File: src/rtl/lcd_pkg.sv
// Shared types and constants for the HD44780 LCD bus sequencer.
// Bit positions refer to the processor's LCD I/O register word.
package lcd_pkg;

  typedef enum logic [2:0] {IDLE, SETUP, PULSE, HOLD, EXEC} lcd_state_e;

  localparam int LCD_ON_BIT   = 31;
  localparam int LCD_BLON_BIT = 30;
  localparam int LCD_TGL_BIT  = 10;
  localparam int LCD_RS_BIT   = 8;

  typedef struct packed {
    logic       rs;
    logic [7:0] data;
  } lcd_cmd_t;

  // Clear display (0x01) and return home (0x02/0x03) need the long execution wait.
  function automatic logic is_long_cmd(lcd_cmd_t cmd);
    return !cmd.rs && (cmd.data[7:2] == 6'd0) && (cmd.data != 8'd0);
  endfunction

endpackage

File: src/rtl/lcd_cmd_fifo.sv
// Small synchronous command queue between register writes and the bus sequencer.
// A push into a full queue is accepted only when a pop happens in the same cycle.
module lcd_cmd_fifo #(
  parameter int WIDTH = 9,
  parameter int DEPTH = 4
) (
  input  logic                   clk,
  input  logic                   rst,
  input  logic                   push,
  input  logic                   pop,
  input  logic [WIDTH-1:0]       wdata,
  output logic [WIDTH-1:0]       rdata,
  output logic                   full,
  output logic                   empty,
  output logic [$clog2(DEPTH):0] count
);
  localparam int AW = $clog2(DEPTH);

  logic [WIDTH-1:0] mem [DEPTH];
  logic [AW-1:0]    wr_ptr, rd_ptr;
  logic             do_push, do_pop;

  assign full    = (count == (AW+1)'(DEPTH));
  assign empty   = (count == '0);
  assign do_pop  = pop && !empty;
  assign do_push = push && (!full || do_pop);
  assign rdata   = mem[rd_ptr];

  always_ff @(posedge clk or posedge rst) begin
    if (rst) begin
      wr_ptr <= '0;
      rd_ptr <= '0;
      count  <= '0;
    end else begin
      if (do_push) wr_ptr <= wr_ptr + 1'b1;
      if (do_pop)  rd_ptr <= rd_ptr + 1'b1;
      case ({do_push, do_pop})
        2'b10:   count <= count + 1'b1;
        2'b01:   count <= count - 1'b1;
        default: ;
      endcase
    end
  end

  always_ff @(posedge clk) begin
    if (do_push) mem[wr_ptr] <= wdata;
  end

endmodule

File: src/rtl/lcd_ctrl.sv
// HD44780 bus sequencer: captures TGL-marked writes from the LCD I/O register,
// queues them, and plays each out with setup / enable / hold / execution timing.
module lcd_ctrl
  import lcd_pkg::*;
#(
  parameter int SETUP_CYC      = 2,
  parameter int EN_PULSE_CYC   = 12,
  parameter int HOLD_CYC       = 2,
  parameter int EXEC_CYC       = 2000,
  parameter int CLEAR_EXEC_CYC = 82000,
  parameter int FIFO_DEPTH     = 4
) (
  input  logic        i_clk,
  input  logic        i_reset,
  input  logic [31:0] i_io_lcd,
  output logic [7:0]  o_lcd_data,
  output logic        o_lcd_rs,
  output logic        o_lcd_rw,
  output logic        o_lcd_en,
  output logic        o_lcd_on,
  output logic        o_lcd_blon,
  output logic        o_busy,
  output logic        o_full,
  output logic        o_overflow
);
  localparam int MAX_CYC = (CLEAR_EXEC_CYC > EXEC_CYC) ? CLEAR_EXEC_CYC : EXEC_CYC;
  localparam int CNT_W   = $clog2(MAX_CYC) + 1;

  logic [31:0]                  lcd_q;
  logic                         tgl_prev;
  logic                         evt, push, pop, empty, full;
  logic [$clog2(FIFO_DEPTH):0]  count;
  lcd_cmd_t                     cmd_in, cmd_out;

  lcd_state_e       state, state_n;
  logic [CNT_W-1:0] cnt, cnt_n;
  logic [7:0]       data_n;
  logic             rs_n, en_n;

  always_ff @(posedge i_clk or posedge i_reset) begin
    if (i_reset) begin
      lcd_q    <= '0;
      tgl_prev <= 1'b0;
    end else begin
      lcd_q    <= i_io_lcd;
      tgl_prev <= lcd_q[LCD_TGL_BIT];
    end
  end

  logic unused_bits;
  assign unused_bits = ^{lcd_q[29:11], lcd_q[9]};

  assign o_lcd_on   = lcd_q[LCD_ON_BIT];
  assign o_lcd_blon = lcd_q[LCD_BLON_BIT];
  assign o_lcd_rw   = 1'b0;

  assign evt    = lcd_q[LCD_TGL_BIT] != tgl_prev;
  assign cmd_in = '{rs: lcd_q[LCD_RS_BIT], data: lcd_q[7:0]};
  assign push   = evt;

  lcd_cmd_fifo #(.WIDTH(9), .DEPTH(FIFO_DEPTH)) u_fifo (
    .clk   (i_clk),
    .rst   (i_reset),
    .push  (push),
    .pop   (pop),
    .wdata (cmd_in),
    .rdata (cmd_out),
    .full  (full),
    .empty (empty),
    .count (count)
  );

  assign o_full = full;
  assign o_busy = (state != IDLE) || (count != '0);

  // Dropped only when the queue stays full through this cycle (no pop frees a slot).
  always_ff @(posedge i_clk or posedge i_reset) begin
    if (i_reset)                    o_overflow <= 1'b0;
    else if (evt && full && !pop)   o_overflow <= 1'b1;
  end

  always_ff @(posedge i_clk or posedge i_reset) begin
    if (i_reset) begin
      state      <= IDLE;
      cnt        <= '0;
      o_lcd_data <= '0;
      o_lcd_rs   <= 1'b0;
      o_lcd_en   <= 1'b0;
    end else begin
      state      <= state_n;
      cnt        <= cnt_n;
      o_lcd_data <= data_n;
      o_lcd_rs   <= rs_n;
      o_lcd_en   <= en_n;
    end
  end

  always_comb begin
    state_n = state;
    cnt_n   = cnt;
    data_n  = o_lcd_data;
    rs_n    = o_lcd_rs;
    pop     = 1'b0;
    case (state)
      IDLE: if (!empty && lcd_q[LCD_ON_BIT]) begin
        pop     = 1'b1;
        data_n  = cmd_out.data;
        rs_n    = cmd_out.rs;
        cnt_n   = CNT_W'(SETUP_CYC - 1);
        state_n = SETUP;
      end
      SETUP: if (cnt == '0) begin
        cnt_n   = CNT_W'(EN_PULSE_CYC - 1);
        state_n = PULSE;
      end else cnt_n = cnt - 1'b1;
      PULSE: if (cnt == '0) begin
        cnt_n   = CNT_W'(HOLD_CYC - 1);
        state_n = HOLD;
      end else cnt_n = cnt - 1'b1;
      HOLD: if (cnt == '0) begin
        cnt_n   = is_long_cmd('{rs: o_lcd_rs, data: o_lcd_data})
                  ? CNT_W'(CLEAR_EXEC_CYC - 1) : CNT_W'(EXEC_CYC - 1);
        state_n = EXEC;
      end else cnt_n = cnt - 1'b1;
      EXEC: if (cnt == '0) state_n = IDLE;
            else           cnt_n   = cnt - 1'b1;
      default: state_n = IDLE;
    endcase
    // Registered from the next state so EN changes only on clock edges.
    en_n = (state_n == PULSE);
  end

endmodule

File: config.mk
export PLATFORM = ihp-sg13g2
export DESIGN_NAME = lcd_ctrl
export DESIGN_NICKNAME = d
export VERILOG_FILES = /design/src/rtl/lcd_pkg.sv /design/src/rtl/lcd_cmd_fifo.sv /design/src/rtl/lcd_ctrl.sv
export SDC_FILE = /design/constraint.sdc
export NUM_CORES = 1
export LEC_CHECK = 0
export BUFFER_PORTS_ARGS = -buffer_cell sg13g2_buf_2
export CORE_ASPECT_RATIO = 1.25
export CORE_UTILIZATION = 45
export DETAILED_ROUTE_END_ITERATION = 8
export PLACE_DENSITY = 0.66
export SLEW_MARGIN = 20
export SYNTH_ARGS = -nofsm -noshare
export SYNTH_HDL_FRONTEND = slang
export SYNTH_SLANG_ARGS = --single-unit
File: constraint.sdc
create_clock -name i_clk -period 4.07 [get_ports i_clk]
set_input_delay 0.2035 -clock i_clk [delete_from_list [all_inputs] [get_ports i_clk]]
set_output_delay 0.2035 -clock i_clk [all_outputs]
set_load 0.005 [all_outputs]
==> flow_results.org <==
** Timing
- Static timing analysis puts the maximum clock frequency at 0.5493 GHz.
- Setup repair after global routing left no endpoint under its margin.
- Dividing the final minimum period by the clock period gives 44.73%.
- Subtracting the final worst setup slack from the clock period gives 1.821 ns.
- Total Neg Setup Slack :: 0 ns
- Worst Skew :: 0.003579 ns
- The final-report max-slew violation count was 0.
- Setup violations remaining at the end of the flow were counted as 0.
- Worst slew margin relative to its limit :: 84.94%
- The total count of hold-check failures in the final report was 0.
- Max-fanout violation count :: 1
- For the pin with the worst max-slew slack, the measured transition is 0.3775 ns.

** Yosys
- Count of synthesis-stage warnings from yosys :: 1
- Cell Area, Synth :: 7459 um^2
- Fraction of post-synthesis cell area in the top cell type by area :: 57.80%
- Cell count after synthesis :: 350
- After synthesis, the largest family of logic cells by area is multiplexers.
- The synthesized netlist devotes 1.946% of its cell area to XOR and XNOR gates.
- The synthesized design contains 88 register bits.
- Dividing the synthesized area by the synthesized cell count gives 21.31 um^2.
- In the synthesized netlist, mux cells make up 16.27% of the area.
- Summing the areas of all compound-gate instances in the mapped netlist gives 8.317% of the synthesized area.
- Top cell type by total area after synthesis :: sg13g2_dfrbpq_1
- Synthesis instantiated 36 different standard cells from the library.
- Share of synthesized cell area in and, or, nand and nor gates :: 12.99%
- Fraction of the yosys area taken by sequential cells :: 57.80%
- Yosys attributes the largest share of cell area to sg13g2_dfrbpq_1, sg13g2_mux2_1, sg13g2_mux4_1, sg13g2_o21ai_1, sg13g2_nor2_1.

** Detailed routing
- Remaining routing DRC violations :: 0
- The final route contains 2900 vias.
- The detailed router used layers up to and including Metal4.
- The routed design uses 387 um of Metal4 wire.
- For this block, wires on Metal2 add up to 7206 um.
- DR vias/cell :: 6.374
- Post-detailed-routing wire length :: 12410 um
- Dividing the detail-routed wire length by the instance count gives 27.28 um.
- Antenna Violating Nets Remaining :: 0
- DRC marker count from the first detailed-route iteration :: 183
- Metal3 Wirelength :: 4819 um
- 1st-pass router iterations :: 6

** Finish
- Synthesis-to-layout area growth :: 20.19%
- Layout Utilization :: 55.87%
- Share of post-route cells with drive strength above 1 :: 11.65%
- Area occupied by registers :: 4311 um^2
- Antenna Cells :: 0
- The final layout contains 483 nets.
- Area used by multi-input combinational logic :: 2948 um^2
- Total of fill cells in the finished design :: 851

** Worst setup path
- Required time of the critical path :: 4.25 ns
- STA puts the critical path data arrival time at 2.00 ns.
- STA classifies the critical path startpoint as a flop.
- Critical R2R Launch :: state[0]$_DFF_PP0_
- Logic depth of the worst register-to-register path :: 7
- The setup check on the worst reg-to-reg path leaves a slack of 2.25 ns.
- Along the worst path, the maximum fanout reaches 7.
- End of the worst register-to-register path :: u_fifo.mem[2][4]$_DFFE_PP_
- The worst setup path is captured at a flop.
- By startpoint and endpoint, the worst setup path is classified as flop to flop.

** CTS
- Buffer type at the clock tree root :: sg13g2_buf_8
- The number of setup buffers added after CTS is 0.
- Number of cells upsized or downsized after cts :: 0
- Number of levels the H-tree was split into :: 4
- Clock sink count :: 88
- Buffers inserted during clock tree synthesis total 17.
- CTS tree :: done
- Clock-pin transition on the worst setup and hold timing paths :: 0.03 ns
- Latest clock arrival within the worst-skew pair :: 0.29 ns
- Counting along the longest clock path gives a buffer depth of 2.

** Placement
- Routability-driven placement finished with a final weighted congestion of 0.4727.
- After legalization and detailed placement, the total HPWL measured 8991 um.
- Input and output buffers added on the ports amount to 28.

** Hold path
- The startpoint identified for the worst hold timing path is lcd_q[10]$_DFF_PP0_.
- Hold Path Class :: flop to flop
- Along the worst hold path, the cell count comes to 0.
- End of the worst hold path :: tgl_prev$_DFF_PP0_

** Power
- Cell-internal power :: 2.633 mW
- In this run, the clock network consumes 25.8% of the power.
- Sequential cells burn 54.5% of the power.
- Max rail drop VDD :: 0.001904 V
- For this design the static power due to leakage is 502.4 nW.
- Combinational share of power :: 19.7%
- Total design power :: 3.333 mW
- Pwr Density :: 371.8 nW/um^2
- Sw Pwr :: 699.1 uW
- Switching power share of the total :: 20.98%

** Die
- Horizontal die dimension :: 150.2 um
- I/O Pins :: 50
- Die outline area :: 26870 um^2
- Number of tap cells inserted :: 0
- Standard-cell row count :: 37
- Core region area :: 16040 um^2
- From bottom edge to top edge, the die measures 178.9 um.
- For this configuration, the core starts out at a cell density of 46.49%.

** Global routing
- The number of antenna violations at the first check in global routing was 0.
- GRT Residual Overflow :: 0
- The first global-routing pass estimated 20230 um of wire.
- Entering global routing, the biggest net connects 17 pins.
- GR Util All Layers :: 6.822%
- The via count of the first global-routing pass came to 3050.

** Outcome
- The checks that failed: max-fanout violations.
- The run finished, with violations left.

** Run
- Across the run, the number of max-cap violations was 0.
==> what timing repair did <==
| item | in CTS | in global routing |
|---|---|---|
| endpoints found under the setup margin | 0 | 0 |
| endpoints found under the hold margin | 12 | 0 |
| hold buffers | 12 | 0 |
==> per-layer routing <==
layer	vias to the layer above	global-route usage [%]
Metal5	-	0
Metal4	0	0.1522
Metal3	77	9.410
Metal2	1328	18.75
Metal1	1495	-
==> per-stage QoR <==
step                area, um^2  std cells  setup WS, ns  hold slack [ns]
floorplan                 7713        385         2.726           0.2214
global route              8965        455         2.049           0.2452
CTS                       8965        455         2.193           0.2376
finish                    8965        455         2.249           0.2370
global placement          7976        418         2.263           0.2272
detailed placement        7976        418         2.253           0.2297
==> power groups by stage <==
stage	clock [mW]	combinational, mW	sequential (mW)
after floorplan	0	0.525	1.76
after global placement	0	0.634	1.82
after detailed placement	0	0.646	1.83
after CTS	0.875	0.664	1.82
after global routing	0.911	0.725	1.85
final	0.861	0.655	1.82
==> synthesized netlist by cell type <==
cell / number
sg13g2_xor2_1: 4
sg13g2_and4_2: 1
sg13g2_and2_1: 8
sg13g2_buf_2: 7
sg13g2_mux4_1: 9
sg13g2_a22oi_1: 4
sg13g2_or3_1: 1
sg13g2_xnor2_1: 6
sg13g2_dfrbpq_1: 88
sg13g2_and3_1: 1
sg13g2_a221oi_1: 1
sg13g2_nor3_2: 2
sg13g2_nand2b_1: 7
sg13g2_or4_1: 3
sg13g2_nor4_1: 7
sg13g2_nand2_2: 1
sg13g2_nor4_2: 2
sg13g2_tielo: 1
sg13g2_buf_4: 2
sg13g2_a21oi_2: 1
sg13g2_nand3b_1: 1
sg13g2_a21o_1: 6
sg13g2_buf_1: 8
sg13g2_inv_1: 5
sg13g2_mux2_1: 48
sg13g2_or2_1: 3
sg13g2_nand3_1: 8
sg13g2_a21oi_1: 18
sg13g2_tiehi: 1
sg13g2_and4_1: 1
sg13g2_nor2b_1: 3
sg13g2_nor2_1: 28
sg13g2_inv_2: 1
sg13g2_o21ai_1: 34
sg13g2_nand2_1: 20
sg13g2_nor3_1: 9
==> layout by cell type (no fill, tap or decap), types with 2 or more instances in the layout <==
| cell type | n |
|---|---|
| sg13g2_nor4_1 | 7 |
| sg13g2_dfrbpq_1 | 88 |
| sg13g2_a22oi_1 | 4 |
| sg13g2_buf_2 | 28 |
| sg13g2_mux2_1 | 48 |
| sg13g2_tiehi | 36 |
| sg13g2_or4_1 | 3 |
| sg13g2_a21o_1 | 6 |
| sg13g2_nor2_1 | 28 |
| sg13g2_nor3_2 | 2 |
| sg13g2_inv_1 | 13 |
| sg13g2_a21oi_1 | 18 |
| sg13g2_xor2_1 | 4 |
| sg13g2_or2_1 | 3 |
| sg13g2_nand2b_1 | 7 |
| sg13g2_xnor2_1 | 6 |
| sg13g2_nand3_1 | 8 |
| sg13g2_nand2_1 | 20 |
| sg13g2_nor3_1 | 9 |
| sg13g2_o21ai_1 | 34 |
| sg13g2_and2_1 | 8 |
| sg13g2_dlygate4sd3_1 | 12 |
| sg13g2_buf_16 | 16 |
| sg13g2_buf_1 | 22 |
| sg13g2_nor4_2 | 2 |
| sg13g2_nor2b_1 | 3 |
| sg13g2_mux4_1 | 9 |
==> worst max-delay path, cell delays in order (launching register included) <==
cell             delay (ns)
sg13g2_dfrbpq_1        0.20
sg13g2_nor3_2          0.18
sg13g2_nand3b_1        0.27
sg13g2_a21oi_1         0.29
sg13g2_nor2b_1         0.19
sg13g2_nand2_1         0.15
sg13g2_buf_1           0.24
sg13g2_mux2_1          0.18
==> logic make-up after synthesis <==
| family | Yosys count |
|---|---|
| buffers and inverters | 23 |
| xor gates and xnor gates | 10 |
| and+or+nand+nor | 106 |
| AOI/OAI and AO/OA | 64 |
| other | 2 |
| muxes | 57 |
| DFF | 88 |
==> registers in the layout, summed over array words and instances, names as in the netlist <==
register / count
u_fifo.mem: 36
o_lcd_data: 8
lcd_q: 12
u_fifo.count: 3
o_lcd_en: 1
o_overflow: 1
u_fifo.rd_ptr: 2
o_lcd_rs: 1
cnt: 18
u_fifo.wr_ptr: 2
tgl_prev: 1
state: 3
==> final cells by class <==
class,instances,share of cell area (%)
sequential,88,48.09
multi-input combinational,237,32.89
clock buffer,17,8.359
timing repair buffer,62,6.800
tie,37,2.995
clock inverter,8,0.4857
inverter,6,0.3845
==> worst max path at each step <==
stage                         from  slack (ns)                          to
6_report        state[0]$_DFF_PP0_        2.25  u_fifo.mem[2][4]$_DFFE_PP_
2_1_floorplan  cnt[13]$_DFFE_PP0P_        2.73          cnt[8]$_DFFE_PP0P_
3_3_place_gp    state[0]$_DFF_PP0_        2.26  u_fifo.mem[2][4]$_DFFE_PP_
4_1_cts         state[0]$_DFF_PP0_        2.19  u_fifo.mem[2][4]$_DFFE_PP_
5_1_grt         state[0]$_DFF_PP0_        2.05  u_fifo.mem[2][4]$_DFFE_PP_
3_5_place_dp    state[0]$_DFF_PP0_        2.25  u_fifo.mem[2][4]$_DFFE_PP_
Note: power is estimated with default switching activity, not from simulation.
